## src/rtl/dual_port_sram_ctrl_if.sv

```systemverilog
// Request/response bundle for the simple-dual-port SRAM bank.
// The transfer engine holds the master side and the bank holds the slave side.
interface dual_port_sram_ctrl_if #(
   parameter int DATA_W = 8,
   parameter int ADDR_W = 3
);
   logic              wr_en;
   logic [ADDR_W-1:0] wr_addr;
   logic [DATA_W-1:0] wr_data;
   logic              rd_en;
   logic [ADDR_W-1:0] rd_addr;
   logic [DATA_W-1:0] rd_data;
   logic              rd_valid;
   logic              busy;
   logic              drop;

   modport master (
      output wr_en, wr_addr, wr_data, rd_en, rd_addr,
      input  rd_data, rd_valid, busy, drop
   );

   modport slave (
      input  wr_en, wr_addr, wr_data, rd_en, rd_addr,
      output rd_data, rd_valid, busy, drop
   );
endinterface

```

## src/rtl/dual_port_sram_ctrl.sv

```systemverilog
// Simple-dual-port synchronous SRAM bank: one write and one read port on a single clock,
// with configurable read latency, defined read-during-write and a post-reset clear sweep.
module dual_port_sram_ctrl #(
   parameter int                DATA_W   = 8,
   parameter int                ADDR_W   = 3,
   parameter int                DEPTH    = 8,
   parameter bit                OUT_REG  = 1'b0,
   parameter bit                RDW_MODE = 1'b0,
   parameter bit                INIT_CLR = 1'b1,
   parameter logic [DATA_W-1:0] INIT_VAL = {DATA_W{1'b0}}
) (
   input logic                 clock,
   input logic                 reset_n,
   dual_port_sram_ctrl_if.slave bus
);

   typedef enum logic [0:0] {
      ST_CLEAR = 1'b0,
      ST_RUN   = 1'b1
   } state_e;

   // The sweep counter is one bit wider than an address so DEPTH = 2**ADDR_W is representable.
   localparam logic [ADDR_W:0] DEPTH_C  = (ADDR_W+1)'(DEPTH);
   localparam logic [ADDR_W:0] LAST_C   = (ADDR_W+1)'(DEPTH - 1);
   localparam state_e          RESET_ST = INIT_CLR ? ST_CLEAR : ST_RUN;

   logic [DATA_W-1:0] mem_q [DEPTH];

   state_e            state_q, state_d;
   logic [ADDR_W:0]   sweep_q, sweep_d;
   logic              busy_q, busy_d;
   logic              drop_q, drop_d;
   logic              s1_valid_q, s1_valid_d;
   logic [DATA_W-1:0] s1_data_q, s1_data_d;
   logic              rd_valid_q, rd_valid_d;
   logic [DATA_W-1:0] rd_data_q, rd_data_d;

   logic              mem_we_s;
   logic [ADDR_W-1:0] mem_waddr_s;
   logic [DATA_W-1:0] mem_wdata_s;
   logic              rd_fire_s;
   logic [DATA_W-1:0] rd_word_s;
   logic              wr_ok_s;
   logic              rd_ok_s;

   assign wr_ok_s = ({1'b0, bus.wr_addr} < DEPTH_C);
   assign rd_ok_s = ({1'b0, bus.rd_addr} < DEPTH_C);

   // Next-state logic: sweep sequencing, request acceptance and refusal reporting.
   always_comb begin
      state_d     = state_q;
      sweep_d     = sweep_q;
      busy_d      = busy_q;
      drop_d      = 1'b0;
      mem_we_s    = 1'b0;
      mem_waddr_s = {ADDR_W{1'b0}};
      mem_wdata_s = {DATA_W{1'b0}};
      rd_fire_s   = 1'b0;
      case (state_q)
         ST_CLEAR: begin
            mem_we_s    = 1'b1;
            mem_waddr_s = sweep_q[ADDR_W-1:0];
            mem_wdata_s = INIT_VAL;
            drop_d      = bus.wr_en | bus.rd_en;
            sweep_d     = sweep_q + {{ADDR_W{1'b0}}, 1'b1};
            if (sweep_q == LAST_C) begin
               state_d = ST_RUN;
               busy_d  = 1'b0;
            end else begin
               state_d = ST_CLEAR;
               busy_d  = 1'b1;
            end
         end
         ST_RUN: begin
            busy_d    = 1'b0;
            rd_fire_s = bus.rd_en;
            if (bus.wr_en && wr_ok_s) begin
               mem_we_s    = 1'b1;
               mem_waddr_s = bus.wr_addr;
               mem_wdata_s = bus.wr_data;
            end else begin
               mem_we_s    = 1'b0;
            end
         end
         default: begin
            state_d = ST_CLEAR;
            sweep_d = {(ADDR_W+1){1'b0}};
            busy_d  = 1'b1;
         end
      endcase
   end

   // Read word selection: range guard first, then optional same-address write bypass.
   always_comb begin
      rd_word_s = {DATA_W{1'b0}};
      if (!rd_ok_s) begin
         rd_word_s = {DATA_W{1'b0}};
      end else if (RDW_MODE && bus.wr_en && wr_ok_s && (bus.wr_addr == bus.rd_addr)) begin
         rd_word_s = bus.wr_data;
      end else begin
         rd_word_s = mem_q[bus.rd_addr];
      end
   end

   // Output pipeline: one or two stages; rd_data holds its value between strobes.
   always_comb begin
      s1_valid_d = 1'b0;
      s1_data_d  = s1_data_q;
      rd_valid_d = 1'b0;
      rd_data_d  = rd_data_q;
      if (OUT_REG) begin
         s1_valid_d = rd_fire_s;
         s1_data_d  = rd_fire_s ? rd_word_s : s1_data_q;
         rd_valid_d = s1_valid_q;
         rd_data_d  = s1_valid_q ? s1_data_q : rd_data_q;
      end else begin
         rd_valid_d = rd_fire_s;
         rd_data_d  = rd_fire_s ? rd_word_s : rd_data_q;
      end
   end

   // Control and output registers with asynchronous reset.
   always_ff @(posedge clock or negedge reset_n) begin
      if (!reset_n) begin
         state_q    <= RESET_ST;
         sweep_q    <= {(ADDR_W+1){1'b0}};
         busy_q     <= INIT_CLR;
         drop_q     <= 1'b0;
         s1_valid_q <= 1'b0;
         s1_data_q  <= {DATA_W{1'b0}};
         rd_valid_q <= 1'b0;
         rd_data_q  <= {DATA_W{1'b0}};
      end else begin
         state_q    <= state_d;
         sweep_q    <= sweep_d;
         busy_q     <= busy_d;
         drop_q     <= drop_d;
         s1_valid_q <= s1_valid_d;
         s1_data_q  <= s1_data_d;
         rd_valid_q <= rd_valid_d;
         rd_data_q  <= rd_data_d;
      end
   end

   // Storage array, deliberately not reset; the sweep provides the defined contents.
   always_ff @(posedge clock) begin
      if (mem_we_s) begin
         mem_q[mem_waddr_s] <= mem_wdata_s;
      end
   end

   assign bus.rd_data  = rd_data_q;
   assign bus.rd_valid = rd_valid_q;
   assign bus.busy     = busy_q;
   assign bus.drop     = drop_q;

endmodule
```

## src/flat_wrapper.sv

```systemverilog
// flat-port wrapper written by rule: the top's interface ports become plain ports
module dual_port_sram_ctrl_flat 
#(
   parameter int                DATA_W   = 8,
   parameter int                ADDR_W   = 3,
   parameter int                DEPTH    = 8,
   parameter bit                OUT_REG  = 1'b0,
   parameter bit                RDW_MODE = 1'b0,
   parameter bit                INIT_CLR = 1'b1,
   parameter logic [DATA_W-1:0] INIT_VAL = {DATA_W{1'b0}}
)
  (clock, reset_n, bus_wr_en, bus_wr_addr, bus_wr_data, bus_rd_en, bus_rd_addr, bus_rd_data, bus_rd_valid, bus_busy, bus_drop);
  dual_port_sram_ctrl_if #(.DATA_W(DATA_W), .ADDR_W(ADDR_W)) bus_i ();
  input logic clock;
  input logic reset_n;
  input wire logic [$bits(bus_i.wr_en)-1:0] bus_wr_en;
  input wire logic [$bits(bus_i.wr_addr)-1:0] bus_wr_addr;
  input wire logic [$bits(bus_i.wr_data)-1:0] bus_wr_data;
  input wire logic [$bits(bus_i.rd_en)-1:0] bus_rd_en;
  input wire logic [$bits(bus_i.rd_addr)-1:0] bus_rd_addr;
  output wire logic [$bits(bus_i.rd_data)-1:0] bus_rd_data;
  output wire logic [$bits(bus_i.rd_valid)-1:0] bus_rd_valid;
  output wire logic [$bits(bus_i.busy)-1:0] bus_busy;
  output wire logic [$bits(bus_i.drop)-1:0] bus_drop;
  assign bus_i.wr_en = bus_wr_en;
  assign bus_i.wr_addr = bus_wr_addr;
  assign bus_i.wr_data = bus_wr_data;
  assign bus_i.rd_en = bus_rd_en;
  assign bus_i.rd_addr = bus_rd_addr;
  assign bus_rd_data = bus_i.rd_data;
  assign bus_rd_valid = bus_i.rd_valid;
  assign bus_busy = bus_i.busy;
  assign bus_drop = bus_i.drop;
  dual_port_sram_ctrl #(.DATA_W(DATA_W), .ADDR_W(ADDR_W), .DEPTH(DEPTH), .OUT_REG(OUT_REG), .RDW_MODE(RDW_MODE), .INIT_CLR(INIT_CLR), .INIT_VAL(INIT_VAL)) u_core (.clock(clock), .reset_n(reset_n), .bus(bus_i));
endmodule
```

## config.mk

```make
export PLATFORM = ihp-sg13g2
export DESIGN_NAME = dual_port_sram_ctrl_flat
export DESIGN_NICKNAME = d
export VERILOG_FILES = /design/src/rtl/dual_port_sram_ctrl_if.sv /design/src/rtl/dual_port_sram_ctrl.sv /design/src/flat_wrapper.sv
export SDC_FILE = /design/constraint.sdc
export NUM_CORES = 1
export LEC_CHECK = 0
export ABC_AREA = 0
export BUFFER_PORTS_ARGS = -buffer_cell sg13g2_buf_4
export CELL_PAD_IN_SITES_DETAIL_PLACEMENT = 1
export CELL_PAD_IN_SITES_GLOBAL_PLACEMENT = 1
export CORE_MARGIN = 30
export CORE_UTILIZATION = 50
export CTS_BUF_LIST = sg13g2_buf_4 sg13g2_buf_8 sg13g2_buf_16
export DETAILED_ROUTE_END_ITERATION = 10
export PLACE_DENSITY_LB_ADDON = 0.05
export SLEW_MARGIN = 20
export SYNTH_ARGS = -nofsm -noshare
export SYNTH_HDL_FRONTEND = slang
export SYNTH_SLANG_ARGS = --single-unit
```

## constraint.sdc

```tcl
create_clock -name clock -period 2.8 [get_ports clock]
set_input_delay 0.28 -clock clock [delete_from_list [all_inputs] [get_ports clock]]
set_output_delay 0.28 -clock clock [all_outputs]
set_load 0.01 [all_outputs]
```

## ihp-sg13g2_excerpts/config.mk

```make
# Some lines of ihp-sg13g2/config.mk
# A value set with ?= is a default, which the design's own settings replace.
export DONT_USE_CELLS += \
sg13g2_lgcp_1 \
sg13g2_sighold \
sg13g2_slgcp_1 \
sg13g2_dfrbp_2
export MIN_ROUTING_LAYER    ?= Metal2
export MAX_ROUTING_LAYER    ?= Metal5
```

## ihp-sg13g2_excerpts/tech.lef

```lef
# Some lines of ihp-sg13g2/lef/sg13g2_tech.lef
LAYER Metal1
  TYPE ROUTING ;
  DIRECTION HORIZONTAL ;
  PITCH 0.42 ;
  WIDTH 0.16 ;
END Metal1
LAYER Metal2
  TYPE ROUTING ;
  DIRECTION VERTICAL ;
  PITCH 0.48 ;
  WIDTH 0.20 ;
END Metal2
LAYER Metal3
  TYPE ROUTING ;
  DIRECTION HORIZONTAL ;
  PITCH 0.42 ;
  WIDTH 0.20 ;
END Metal3
LAYER Metal4
  TYPE ROUTING ;
  DIRECTION VERTICAL ;
  PITCH 0.48 ;
  WIDTH 0.20 ;
END Metal4
LAYER Metal5
  TYPE ROUTING ;
  DIRECTION HORIZONTAL ;
  PITCH 0.42 ;
  WIDTH 0.20 ;
END Metal5
# Some lines of ihp-sg13g2/lef/sg13g2_stdcell.lef
SITE CoreSite
  CLASS CORE ;
  SIZE 0.48 BY 3.78 ;
END CoreSite
```

## ihp-sg13g2_excerpts/setRC.tcl

```tcl
# Some lines of ihp-sg13g2/setRC.tcl
# kohm/um and pF/um, for estimates until the routed wires are extracted.
set_layer_rc -layer Metal2 -resistance 2.53519E-03 -capacitance 1.69121E-04
set_layer_rc -layer Metal3 -resistance 1.54329E-03 -capacitance 1.82832E-04
set_layer_rc -layer Metal4 -resistance 6.31424E-04 -capacitance 1.66454E-04
set_layer_rc -layer Metal5 -resistance 6.84051E-04 -capacitance 8.57431E-05
set_wire_rc -signal -resistance 2.07259E-03 -capacitance 1.73072E-04
set_wire_rc -clock -resistance 2.48603E-03 -capacitance 1.44812E-04
```

## ihp-sg13g2_excerpts/cells.lib

```liberty
/* Excerpt of the cell library that the flow read, with its values unchanged. It holds, for a
   selection of cell families, the type with the most instances after synthesis of the first run. It
   also covers part of the worst setup path after synthesis of the first run. Some of that path's
   arcs have their delay table, with only the index points near the path's slews and loads. Where
   several tables fit an arc's edges, the slowest sets its delay; tables that set no delay on this
   path are left out. Other cells, attributes and tables are omitted. */
/* ihp-sg13g2/lib/sg13g2_stdcell_typ_1p20V_25C.lib */
library (sg13g2_stdcell_typ_1p20V_25C) {
  delay_model : table_lookup;
  capacitive_load_unit (1,pf);
  leakage_power_unit : "1pW";
  time_unit : "1ns";
  voltage_unit : "1V";
  input_threshold_pct_fall : 50;
  input_threshold_pct_rise : 50;
  nom_temperature : 25;
  nom_voltage : 1.2;
  output_threshold_pct_fall : 50;
  output_threshold_pct_rise : 50;
  slew_lower_threshold_pct_fall : 20;
  slew_lower_threshold_pct_rise : 20;
  slew_upper_threshold_pct_fall : 80;
  slew_upper_threshold_pct_rise : 80;
  operating_conditions (sg13g2_stdcell_typ_1p20V_25C) {
    process : 1;
    temperature : 25;
    voltage : 1.2;
  }
  lu_table_template (TIMING_DELAY_7x7ds1) {
    variable_1 : input_net_transition;
    variable_2 : total_output_net_capacitance;
  }
  cell (sg13g2_a21o_2) {
    area : 14.5152;
    pin (X) {
      direction : "output";
      function : "((A1*A2)+B1)";
      max_capacitance : 0.6;
      timing () {
        related_pin : "A2";
        timing_sense : positive_unate;
        timing_type : combinational;
        when : "!B1";
        cell_fall (TIMING_DELAY_7x7ds1) {
          index_1 ("0.0186, 0.0966");
          index_2 ("0.001, 0.0468");
          values ( \
            "0.125686, 0.20309", \
            "0.157745, 0.235208" \
          );
        }
      }
    }
    pin (A1) {
      direction : "input";
      capacitance : 0.00289873;
      rise_capacitance : 0.00286464;
      fall_capacitance : 0.00293283;
    }
    pin (A2) {
      direction : "input";
      capacitance : 0.00289238;
      rise_capacitance : 0.00291945;
      fall_capacitance : 0.00286531;
    }
    pin (B1) {
      direction : "input";
      capacitance : 0.00274853;
      rise_capacitance : 0.00279527;
      fall_capacitance : 0.00270179;
    }
  }
  cell (sg13g2_and2_2) {
    area : 10.8864;
    pin (X) {
      direction : "output";
      function : "(A*B)";
      max_capacitance : 0.6;
      timing () {
        related_pin : "B";
        timing_sense : positive_unate;
        timing_type : combinational;
        cell_fall (TIMING_DELAY_7x7ds1) {
          index_1 ("0.0186, 0.0966, 0.174");
          index_2 ("0.001, 0.0468");
          values ( \
            "0.074497, 0.139171", \
            "0.114146, 0.179688", \
            "0.142229, 0.209803" \
          );
        }
      }
    }
    pin (A) {
      direction : "input";
      capacitance : 0.00253864;
      rise_capacitance : 0.00254264;
      fall_capacitance : 0.00253463;
    }
    pin (B) {
      direction : "input";
      capacitance : 0.00255322;
      rise_capacitance : 0.00261141;
      fall_capacitance : 0.00249503;
    }
  }
  cell (sg13g2_buf_8) {
    area : 23.5872;
    pin (X) {
      direction : "output";
      function : "A";
      max_capacitance : 2.4;
      timing () {
        related_pin : "A";
        timing_sense : positive_unate;
        timing_type : combinational;
        cell_fall (TIMING_DELAY_7x7ds1) {
          index_1 ("0.0186, 0.0966");
          index_2 ("0.001, 0.1872");
          values ( \
            "0.0630408, 0.128584", \
            "0.100198, 0.166951" \
          );
        }
      }
    }
    pin (A) {
      direction : "input";
      capacitance : 0.00856578;
      rise_capacitance : 0.00870885;
      fall_capacitance : 0.00842272;
    }
  }
  cell (sg13g2_dfrbpq_1) {
    area : 48.9888;
    cell_leakage_power : 510.516;
    pin (Q) {
      direction : "output";
      function : "IQ";
      max_capacitance : 0.3;
    }
    pin (CLK) {
      direction : "input";
      capacitance : 0.00276968;
      rise_capacitance : 0.00296935;
      fall_capacitance : 0.00253673;
    }
    pin (D) {
      direction : "input";
      capacitance : 0.00141962;
      rise_capacitance : 0.00140953;
      fall_capacitance : 0.00142972;
    }
    pin (RESET_B) {
      direction : "input";
      capacitance : 0.00508666;
      rise_capacitance : 0.00509659;
      fall_capacitance : 0.00507838;
    }
    ff (IQ,IQN) {
      clear : "RESET_B'";
      clocked_on : "CLK";
      next_state : "D";
    }
  }
  cell (sg13g2_mux2_1) {
    area : 18.144;
    cell_leakage_power : 246.339;
    pin (X) {
      direction : "output";
      function : "(!S*A0)+(S*A1)";
      max_capacitance : 0.3;
      timing () {
        related_pin : "S";
        timing_sense : negative_unate;
        timing_type : combinational;
        when : "(A0 * !A1)";
        cell_fall (TIMING_DELAY_7x7ds1) {
          index_1 ("0.174, 0.3294");
          index_2 ("0.001, 0.0234, 0.039");
          values ( \
            "0.193266, 0.259153, 0.295551", \
            "0.223782, 0.289763, 0.326061" \
          );
        }
      }
    }
    pin (A0) {
      direction : "input";
      capacitance : 0.00278055;
      rise_capacitance : 0.00282301;
      fall_capacitance : 0.00273808;
    }
    pin (A1) {
      direction : "input";
      capacitance : 0.00288461;
      rise_capacitance : 0.0029269;
      fall_capacitance : 0.00284232;
    }
    pin (S) {
      direction : "input";
      capacitance : 0.00505031;
      rise_capacitance : 0.00509659;
      fall_capacitance : 0.00500403;
    }
  }
  cell (sg13g2_nor2_2) {
    area : 10.8864;
    pin (Y) {
      direction : "output";
      function : "!(A+B)";
      max_capacitance : 0.3;
      timing () {
        related_pin : "A";
        timing_sense : negative_unate;
        timing_type : combinational;
        cell_rise (TIMING_DELAY_7x7ds1) {
          index_1 ("0.0186, 0.0966");
          index_2 ("0.039, 0.0648, 0.108");
          values ( \
            "0.15156, 0.226241, 0.351065", \
            "0.183051, 0.258155, 0.383367" \
          );
        }
      }
    }
    pin (A) {
      direction : "input";
      capacitance : 0.00580332;
      rise_capacitance : 0.0057576;
      fall_capacitance : 0.00584904;
    }
    pin (B) {
      direction : "input";
      capacitance : 0.00560432;
      rise_capacitance : 0.00575112;
      fall_capacitance : 0.00545751;
    }
  }
  cell (sg13g2_o21ai_1) {
    area : 9.072;
    cell_leakage_power : 126.64;
    pin (Y) {
      direction : "output";
      function : "!((A1+A2)*B1)";
      max_capacitance : 0.3;
    }
    pin (A1) {
      direction : "input";
      capacitance : 0.00337155;
      rise_capacitance : 0.00346418;
      fall_capacitance : 0.00327892;
    }
    pin (A2) {
      direction : "input";
      capacitance : 0.0033406;
      rise_capacitance : 0.00352754;
      fall_capacitance : 0.00315366;
    }
    pin (B1) {
      direction : "input";
      capacitance : 0.00320963;
      rise_capacitance : 0.00329962;
      fall_capacitance : 0.00311964;
    }
  }
}
```

# ---- Word-level counts from Yosys, hierarchy flattened
# Memory sizes are Yosys's and may differ from the RTL's. A register that Yosys moved wholly into a read port is not among the register bits.
# Index checks and enable logic that the tools add are counted.
dict set report word_totals {
  ram_bits 64
  n_memories 1
  regBits 8
  output_inout_bits 11
}
dict set report classes {
  add_sub_neg 1
  mux 14
  reduce_logical 1
  n_eq_ne 1
  bitwise_logic 2
}
# name words word_bits rd rd_ports_with_merged_regs wr line
set mem_list {}
lappend mem_list {u_core.mem_q 8 8 1 1 1 dual_port_sram_ctrl.sv:27} ;# logic [DATA_W-1:0] mem_q [DEPTH];
# op n
set ops {}
lappend ops {{case mux 8 bit (2 select lines)} 1}
lappend ops {{two-way mux 1 bit} 8}
lappend ops {{two-way mux 8 bit} 1}
lappend ops {{case mux 3 bit (2 select lines)} 1}
lappend ops {{adder 4 x 1 -> 4 bit, second input constant} 1}
lappend ops {{equality test 4 x 3 -> 1 bit, second input constant} 1}
lappend ops {{case mux 1 bit (2 select lines)} 2}
lappend ops {{two-way mux 3 bit} 1}
lappend ops {{logical NOT 1 bit} 1}
lappend ops {{inverter 1 bit} 1}
lappend ops {{bitwise OR 1 bit} 1}

# ---- Depth between registers and ports, before layout
# Gate-level depths: netlist of the first run.
dict set report depth {
  ltp_word 4
  ltp_mapped 6
}

# ---- Least setup slack after synthesis of the first run
# No wires, ideal clock.
dict set report synth_timing {
  path_type {input -> register}
  from {in bus_wr_en}
  to {mem u_core.mem_q[4][2]}
  arrival_ps 956
  n_path_buf 1
  required_ps 2678
  slack_ps 1722
  stages 5
  path_cell_list {and2_2 buf_8 a21o_2 nor2_2 mux2_1}
}
dict set report synth_between {
  elab_chain_cells 4
}
# item line
set synth_lines {}
lappend synth_lines {{start, declared} flat_wrapper.sv:16} ;# input wire logic [$bits(bus_i.wr_en)-1:0] bus_wr_en;
lappend synth_lines {{two-way mux 1 bit} dual_port_sram_ctrl.sv:77} ;# if (bus.wr_en && wr_ok_s) begin
lappend synth_lines {{case mux 1 bit (2 select lines)} dual_port_sram_ctrl.sv:59} ;# case (state_q)
lappend synth_lines {{two-way mux 1 bit} dual_port_sram_ctrl.sv:147} ;# if (mem_we_s) begin
lappend synth_lines {{two-way mux 1 bit (not written as such)} dual_port_sram_ctrl.sv:148} ;# mem_q[mem_waddr_s] <= mem_wdata_s;
lappend synth_lines {{end, declared} dual_port_sram_ctrl.sv:27}
# Parallel ways exist; a longest one is shown, timed or not.

# ---- Final worst setup path of the first run
dict set report layout_timing {
  from {in bus_wr_en}
  to {mem u_core.mem_q[4][6]}
}
# Same word-level chain as after synthesis.

# ---- Use of the excerpt's cells after synthesis of the first run
# cell n area_um2
set synth_cells_by_type {}
lappend synth_cells_by_type {dfrbpq_1 80 3919.1}
lappend synth_cells_by_type {mux2_1 56 1016.1}
lappend synth_cells_by_type {o21ai_1 43 390.1}
lappend synth_cells_by_type {nor2_2 5 54.4}
lappend synth_cells_by_type {buf_8 2 47.2}
lappend synth_cells_by_type {a21o_2 1 14.5}
lappend synth_cells_by_type {and2_2 1 10.9}
lappend synth_cells_by_type {{types not in the excerpt (20)} 136 1473.2}
lappend synth_cells_by_type {{all cells} 324 6925.5}

# ---- Slew, load and delay along the worst setup path after synthesis of the first run
# No wires, ideal clock.
dict set report synth_launch {
  path_type {input -> register}
  input_arrival_ns 0.2800
}
# cell arc edge_in_out input_slew_ns output_load_pF arc_delay_ns out_arrival_ns
set synth_arcs {}
lappend synth_arcs {and2_2 {B to X} {fall to fall} 0.0000 0.0142 0.0836 0.3636}
lappend synth_arcs {buf_8 {A to X} {fall to fall} 0.0379 0.0293 0.0822 0.4458}
lappend synth_arcs {a21o_2 {A2 to X} {fall to fall} 0.0271 0.0114 0.1467 0.5925}
lappend synth_arcs {nor2_2 {A to Y} {fall to rise} 0.0433 0.0408 0.1667 0.7592}
lappend synth_arcs {mux2_1 {S to X} {rise to fall} 0.1860 0.0014 0.1969 0.9560}
dict set report synth_path_end {
  arrival_ns 0.9560
  required_ns 2.6780
  slack_ns 1.7219
}

==> results of run 1 <==
==> timing repair <==
| action | CTS | global route |
|---|---|---|
| setup buffers | 0 | 0 |
| hold buffers | 2 | 1 |
| endpoints found under the hold margin | 4 | 1 |
==> flip-flops by register name (all words and copies together), names as in the netlist <==
signal	count
u_core.mem_q	64
u_core.bus.rd_data	8
u_core.sweep_q	4
u_core.bus.busy	1
u_core.bus.drop	1
u_core.bus.rd_valid	1
u_core.state_q	1
==> final timing paths <==
path	startpoint	end	slack, ns
max	bus_wr_en	u_core.mem_q[4][6]	1.42
min	bus_wr_data[0]	u_core.mem_q[0][0]	0.05
max reg2reg	u_core.state_q	u_core.mem_q[0][6]	1.43
min reg2reg	u_core.sweep_q[3]	u_core.sweep_q[3]	0.28
max in group asynchronous	reset_n	u_core.bus.rd_data[2]	1.96
min in group asynchronous	reset_n	u_core.sweep_q[1]	0.38
==> power breakdown <==
part | switching (mW) | internal [mW]
Sequential | 0.0564 | 1.75
Clock | 0.360 | 0.873
Combinational | 0.119 | 0.169
==> layer usage <==
metal   vias to the layer above  global-route usage
Metal1                     1343                   -
Metal2                     1084               0.149
Metal3                       28              0.0828
Metal4                        0                   0
Metal5                        -                   0
==> cell usage in the layout (no fill, tap or decap), drive strengths merged <==
cell and instances:
nand3b 1, dlygate4sd3 3, and2 10, mux2 56, nand2b 35, dfrbpq 80, a21oi 2, mux4 8
a21o 10, buf 64, nand4 1, a22oi 3, nor3 8, inv 4, o21ai 43, nor2b 5
nor2 8, tiehi 64, xnor2 4, nand2 21
==> cells by family (layout without fill, tap and decap cells) <==
kind of cell / Yosys count / after routing / synth area share
and+or+nand+nor: 89 / 89 / 0.114
DFF: 80 / 80 / 0.566
muxes: 64 / 64 / 0.191
AOI/OAI and AO/OA: 58 / 58 / 0.0830
buffers and inverters: 28 / 71 / 0.0372
xor gates and xnor gates: 4 / 4 / 0.00838
other: 1 / 64 / 0.00105
==> Yosys cell counts, drive strengths merged <==
cell     n
a21o    10
a21oi    2
a22oi    3
and2    10
buf     24
dfrbpq  80
inv      4
mux2    56
mux4     8
nand2   21
nand2b  35
nand3b   1
nand4    1
nor2     8
nor2b    5
nor3     8
o21ai   43
tiehi    1
xnor2    4
==> worst reg2reg max path: cells and delay by family (launching register included) <==
family | cells | stage delay, ns
AOI/OAI and AO/OA | 2 | 0.37
buffers and inverters | 1 | 0.19
DFF | 1 | 0.24
and+or+nand+nor | 2 | 0.45
==> layout make-up <==
| class | instances | area share |
|---|---|---|
| Timing Repair Buffer | 50 | 0.0700 |
| Clock buffer | 17 | 0.0873 |
| Inverter | 4 | 0.00257 |
| Tie cell | 64 | 0.0548 |
| Multi-Input combinational cell | 215 | 0.323 |
| Sequential cell | 80 | 0.462 |
==> per-stage QoR <==
step	instance area, um^2	hold WS [ns]	cells	power, mW
final	8480	0.0517	430	3.33
after global routing	8480	0.00365	430	3.45
after CTS	8460	0.00698	429	3.35
after detailed placement	7690	0.274	410	2.11
after global placement	7690	0.272	410	2.10
after floorplan	7380	0.258	387	2.01
==> metrics, run 1 <==
status finished, violations left; failing checks max-fanout violations; Die H roughly 180 um; max cap viols 0; TritonRoute pass-1 iters 4; Metal4 wire len between 100 and 150 um; CP arrival ~1.7 ns; multi-input logic area ~2700 um^2; H-tree lvl count 4; vias in the first global route between 2,000 and 3,000; Clock Skews ~0.012 ns; IO Pins 29; register area between 3000 and 4000 um^2; Setup WS post-layout around 1.4 ns; pins over their fanout limit 1; routed wl Metal3 5180 um; initial antenna violation count 0; Final Util 0.618; period utilization 0.494; VDD IR-drop max around 5300 uV; max layer used Metal4; Root Driver buf_4; post-cts resize count 0; tap cells 0; Critical Path Sink Type flop; Slowest-stage cell, CP dlygate4sd3_1; Sum Neg Setup Slack 0 ns; Worst slew margin 0.862; initial core utilization 0.505; share of the synthesized area in the top cell type 0.566; gpl congestion ~0.47; first-pass GRT wire length 19,100 um; startpoint type of the worst setup path primary input; clk buf depth 2; Synth cell types 27; Routed Antenna Nets 0; Avg WL per Cell ~29 um; Synth Register Bits 80; std cell rows 31; total congestion overflow 0; Worst-path clk slew approximately 0.04 ns; clk sinks 80; Final Hold Fails 0; CP peak stage delay 0.35 ns; sequential share of the synthesized area 0.566; n_diodes 0; worst-path cell chain dlygate4sd3_1 > buf_4 > and2_2 > buf_1 > buf_1 > buf_1 > and2_1 > mux2_1; worst-skew pair later-pin latency ~0.46 ns; DRC Markers 0; Nets between 400 and 500; Core Area around 14,000 um^2; wl on Metal2 7050 um; RSZ-0062 raised after global routing false; largest area contributor in the netlist dfrbpq_1; Leak ~360 nW; vias per cell ~5.7; die area around 32,000 um^2; Slew Viols, Final 0; synthesized area per cell between 20 and 25 um^2; power density over the cells between 300 and 400 nW/um^2; vias about 2,500; largest net degree at the start of global routing 17; WP data required 3.13 ns; Mapped Area 6930 um^2; hold path cells 4; CP max FO 8; Mapped Cells around 320; Top delay family on crit path buffers and inverters; Area Growth Syn to Fin 22.5%; Fill cells approximately 800; final setup vio count 0; main area contributors after synthesis dfrbpq_1, mux2_1, o21ai_1; YS warnings 1; WP depth 8; fraction of layout cells with a size suffix above 1 0.128; Worst Tran Pin Value between 0.3 and 0.4 ns; Period minus WS final roughly 1.4 ns; pre-CTS setup slack approximately 1.3 ns; Max Clk Rate just over 700 MHz; CTS tree done; Tot GR Track Use 0.0562; port bufs 28; kind of critical path in -> reg; FF-to-FF path depth 5; Routed WL about 12,000 um; Initial DRC Count 110; die width 178 um; Post-DP HPWL 9130 um; cts bufs inserted 17; cell mode on critical path buf_1; worst hold path class in -> reg; Bufs and invs on worst path 5
Power figures use the tool's default switching activity.
==> run 2, diff against run 1 <==
ABC_AREA = 1   (was 0)
CORE_UTILIZATION = 47   (was 50)
clock period = 1.4 ns   (was 2.8 ns; I/O delays follow)
==> metrics, run 2 <==
YS warnings 1; simple-gate area share of the yosys netlist 0.338; status finished, violations left; pins over their fanout limit 1; Metal4 wire len between 200 and 250 um; max reg flops 64; power density over the cells approximately 700 nW/um^2; fraction of layout cells with a size suffix above 1 0.103; worst-skew pair later-pin latency roughly 0.46 ns; Sum Neg Setup Slack 0 ns; CP arrival ~1.6 ns; wl on Metal2 about 9700 um; clk sinks 80; hold path cells 4; mux contribution to synthesized area 0; cts bufs inserted 17; Routed WL ~17,000 um; share of the synthesized area in the top cell type 0.528; startpoint type of the worst setup path flop; clk buf depth 2; IO Pins 29; Clock Skews between 0.006 and 0.007 ns; hold_sp bus_wr_data[7]; Initial DRC Count approximately 210; vias 3,566; largest area contributor in the netlist dfrbpq_1; XOR/XNOR Fraction of Synth Area 0.00391; Area Growth Syn to Fin 24.7%; Setup WS post-layout roughly 0.098 ns; VDD IR-drop max ~12,000 uV; DRC Markers 0; Worst slew margin 0.869; total congestion overflow 0; synthesized area per cell 14.2 um^2; Mapped Area 7420 um^2; Tot GR Track Use 0.0680; failing checks max-fanout violations; Synth cell types 18; top-count cell post-synth nand2_1; Root Driver buf_4; CP max FO 8; flop2flop setup slack about 0.098 ns; port bufs 28; gpl congestion ~0.47; largest net degree at the start of global routing 17; Max Clk Rate a little under 800 MHz; Slew Viols, Final 0; H-tree lvl count 4; period utilization 0.930; FF-to-FF path depth 10; tap cells 0; Avg WL per Cell between 20 and 30 um; vias in the first global route 3,785; initial core utilization 0.475; Leak 383 nW; Fill cells 1,093; Critical Path Sink Type flop; commonest non-fill, non-tap cells in the layout nand2_1, nand3_1, dfrbpq_1; pre-CTS setup slack about 0.048 ns; Worst R2R End u_core.mem_q[2][6]; main area contributors after synthesis dfrbpq_1, nand2_1, nand3_1; TritonRoute pass-1 iters 4; Synth Register Bits 80; Nets roughly 680; n_diodes 0; Post-DP HPWL 13,000 um; most frequent cells after synthesis nand2_1, nand3_1, dfrbpq_1; largest family of logic cells by synthesized area simple AND/OR/NAND/NOR gates; Worst Tran Pin Value 0.328 ns; Worst-path clk slew ~0.04 ns; commonest non-fill, non-tap cell in the layout nand2_1; Final Hold Fails 0; sequential share of the synthesized area 0.528; register area slightly below 4000 um^2; die area between 30,000 and 40,000 um^2; max cap viols 0; vias per cell about 5.4; Period minus WS final about 1.3 ns; Worst R2R Start u_core.state_q; first-pass GRT wire length ~26,000 um; Mapped Cells about 520; kind of critical path reg -> reg; CTS tree done; Die H 186 um; final setup vio count 0; WP data required roughly 1.7 ns; RSZ-0062 raised after global routing false; hold endpoint u_core.mem_q[7][7]; die width 186 um; Top reg by flops u_core.mem_q; routed wl Metal3 just under 7000 um; Core Area between 15,000 and 20,000 um^2; Routed Antenna Nets 0; multi-input logic area a little under 3000 um^2; std cell rows 33; Primary FF master, synth dfrbpq_1; post-synthesis compound-gate area fraction 0.0465; worst hold path class in -> reg; initial antenna violation count 0
run 2: changes by cell type after synthesis, sizes merged, moves of 7 or more:
cell | previous run | this run
o21ai | 43 | 29
nor3 | 8 | 0
nand2 | 21 | 190
a21oi | 2 | 9
a21o | 10 | 0
mux4 | 8 | 0
nor2 | 8 | 17
nand3 | 0 | 82
inv | 4 | 64
and2 | 10 | 0
nand2b | 35 | 16
mux2 | 56 | 0
run 2: how the worst max path moves through the flow:
stage                               from                  to  slack [ns]  cells after the start
after floorplan           u_core.state_q  u_core.mem_q[1][7]        0.36                      8
after global placement    u_core.state_q  u_core.mem_q[5][6]        0.11                      9
after detailed placement  u_core.state_q  u_core.mem_q[5][2]        0.05                      9
after CTS                 u_core.state_q  u_core.mem_q[5][2]       0.001                      9
after global routing      u_core.state_q  u_core.mem_q[1][6]        0.03                      9
final                     u_core.state_q  u_core.mem_q[2][6]         0.1                     10
run 2: stage by stage:
step | cell area, um^2 | utilization | power, mW | hold WS, ns | cells
4_1_cts | 9220 | 0.590 | 6.69 | 0.00849 | 658
2_1_floorplan | 7870 | - | 3.92 | 0.237 | 586
5_1_grt | 9250 | 0.592 | 6.87 | 0.00230 | 661
3_5_place_dp | 8420 | 0.538 | 4.17 | 0.278 | 637
3_3_place_gp | 8420 | 0.538 | 4.14 | 0.277 | 637
6_report | 9250 | 0.592 | 6.64 | 0.0100 | 661
run 2: repair_timing:
item | in CTS | in global routing
gates resized for setup | 0 | 2
hold buffers | 4 | 0
endpoints found under the setup margin | 0 | 18
hold endpoints to repair | 7 | 0
setup buffers | 0 | 3
run 2: cell families (layout without fill, tap and decap cells):
group,Yosys count,after routing
buffers and inverters,88,163
xor gates and xnor gates,2,2
AOI/OAI and AO/OA,38,38
and+or+nand+nor,314,314
other,1,64
DFF,80,80
run 2: area by class of cell:
class	count	share of cell area
timing repair buffer	82	0.0953
tie	64	0.0502
inverter	64	0.0384
multi-input combinational	354	0.312
clock buffer	17	0.0800
sequential	80	0.424
run 2: power by group:
part	total [mW]	internal (mW)	switching [mW]
Clock	2.49	1.74	0.741
Combinational	0.602	0.246	0.356
Sequential	3.55	3.46	0.0992
Total	6.64	5.44	1.20
run 2: per-layer routing:
metal   global-route usage  vias up  share of wire
Metal1                   -     1906              -
Metal2               0.182     1627           0.58
Metal5                   0        -              0
Metal3              0.0995       33           0.41
Metal4                   0        0          0.015
run 2: critical path, cell delays in order, from the launching register on:
cell,delay (ns)
dfrbpq_2,0.23
inv_2,0.06
nand2_1,0.04
o21ai_1,0.09
buf_1,0.09
buf_1,0.07
nor2_1,0.13
buf_8,0.12
buf_1,0.13
nand3_1,0.13
nand2_1,0.07
==> run 3, diff against run 2 <==
CORE_ASPECT_RATIO = 0.8   (was unset)
clock period = 1.37 ns   (was 1.4 ns; I/O delays follow)
==> metrics, run 3 (same netlist as run 2, synthesis figures left out) <==
Post-DP HPWL 12,900 um; CP arrival 1.45 ns; fraction of layout cells with a size suffix above 1 0.112; cts bufs inserted 17; first-pass GRT wire length about 26,000 um; WP data required about 1.5 ns; RSZ-0062 raised after global routing false; pre-CTS setup slack approximately 0.031 ns; pins over their fanout limit 1; initial antenna violation count 0; die area roughly 35,000 um^2; initial core utilization 0.483; CP peak stage delay around 0.23 ns; Final Hold Fails 0; Fill cells around 1,100; H-tree lvl count 4; Worst R2R End u_core.mem_q[2][5]; Avg WL per Cell around 25 um; FF-to-FF path depth 8; tap cells 0; IO Pins 29; port bufs 28; Clock Skews 0.00844 ns; kind of critical path reg -> reg; commonest non-fill, non-tap cell in the layout nand2_1; Die H around 170 um; Max Clk Rate ~800 MHz; Bufs and invs on worst path 3; vias per cell approximately 5.3; Initial DRC Count 167; vias in the first global route approximately 3,800; Critical Path Sink Type flop; clk sinks 80; Routed Antenna Nets 0; period utilization 0.934; largest net degree at the start of global routing 17; Core Area ~15,000 um^2; clk buf depth 2; total congestion overflow 0; Area Growth Syn to Fin 25.3%; Worst-path clk slew 0.03 ns; vias 3,551; Worst R2R Start u_core.state_q; status finished, violations left; Top delay family on crit path simple AND/OR/NAND/NOR gates; VDD IR-drop max 7450 uV; Slew Viols, Final 0; Top reg by flops u_core.mem_q; power density over the cells approximately 730 nW/um^2; Slowest-stage cell, CP dfrbpq_2; Root Driver buf_8; Worst Tran Pin Value 0.241 ns; Routed WL roughly 17,000 um; Period minus WS final between 1 and 1.5 ns; die width approximately 200 um; std cell rows 29; Setup WS post-layout 0.0902 ns; commonest non-fill, non-tap cells in the layout nand2_1, nand3_1, dfrbpq_1; max cap viols 0; n_diodes 0; Nets approximately 690; max reg flops 64; CTS tree done; DRC Markers 0; worst hold path class in -> async; flop2flop setup slack 0.09 ns; Worst slew margin 0.904; worst-path cell chain nand2_2 > o21ai_1 > inv_2 > nor2_1 > buf_8 > buf_1 > nand3_1 > nand2_1; final setup vio count 0; gpl congestion just under 0.5; Leak around 360 nW; Tot GR Track Use 0.0672; TritonRoute pass-1 iters 4; startpoint type of the worst setup path flop; failing checks max-fanout violations; worst-skew pair later-pin latency roughly 0.30 ns; hold_buf cts 0; CP max FO 8; Sum Neg Setup Slack 0 ns
## run 3: cell count changes in the layout (fill, tap and decap cells not counted)
cell	previous run	this run
buf_2	4	8
buf_4	30	32
dlygate4sd3_1	4	0
buf_8	2	3
buf_1	43	46
## run 3: area by class of cell
type                       instances  area (um^2)  area share
timing repair buffer              88          918      0.0988
inverter                          64          356      0.0383
clock buffer                      17          749      0.0806
multi-input combinational        354         2890       0.311
tie                               64          464      0.0500
sequential                        80         3920       0.422
## run 3: worst register-to-register path: cells and delay by family, from the launching register on
kind	cells	stage delay [ns]
flip-flops	1	0.23
AO/OA/AOI/OAI	1	0.23
AND/OR/NAND/NOR	4	0.39
buffers and inverters	3	0.31
## run 3: metrics by stage
step                std cells  total power [mW]  hold WS (ns)  utilization  area, um^2
floorplan                 586              4.01         0.234            -        7870
global placement          643              4.24         0.277        0.552        8480
detailed placement        643              4.27         0.279        0.552        8480
CTS                       662              6.80        0.0175        0.602        9240
global route              667              6.99        0.0108        0.605        9300
finish                    667              6.76        0.0393        0.605        9300
## run 3: repair_timing
| item | CTS | global route |
|---|---|---|
| endpoints found under the setup margin | 2 | 43 |
| pin swaps | 1 | 3 |
| resized for setup | 0 | 3 |
| setup buffers | 2 | 5 |
| cloned | 0 | 0 |
## run 3: where the power goes
| group | internal (mW) | switching, mW | total (mW) |
|---|---|---|---|
| combinational | 0.254 | 0.367 | 0.622 |
| clock | 1.74 | 0.753 | 2.50 |
| sequential | 3.54 | 0.101 | 3.64 |
## run 3: metal layers
metal / up-vias / wire length [um] / track usage
Metal2: 1589 / 9240 / 0.172
Metal5: - / 0 / 0
Metal1: 1918 / - / -
Metal4: 0 / 238 / 0
Metal3: 44 / 7230 / 0.105
## run 3: how the worst max path moves through the flow
| stage | start | to | slack (ns) | cells after the start |
|---|---|---|---|---|
| floorplan | u_core.state_q | u_core.mem_q[1][7] | 0.33 | 8 |
| global placement | u_core.state_q | u_core.mem_q[4][0] | 0.09 | 8 |
| detailed placement | u_core.state_q | u_core.mem_q[4][2] | 0.03 | 8 |
| CTS | u_core.state_q | u_core.mem_q[4][2] | 0.0006 | 8 |
| global route | u_core.state_q | u_core.mem_q[0][1] | 0.0004 | 9 |
| finish | u_core.state_q | u_core.mem_q[2][5] | 0.09 | 8 |
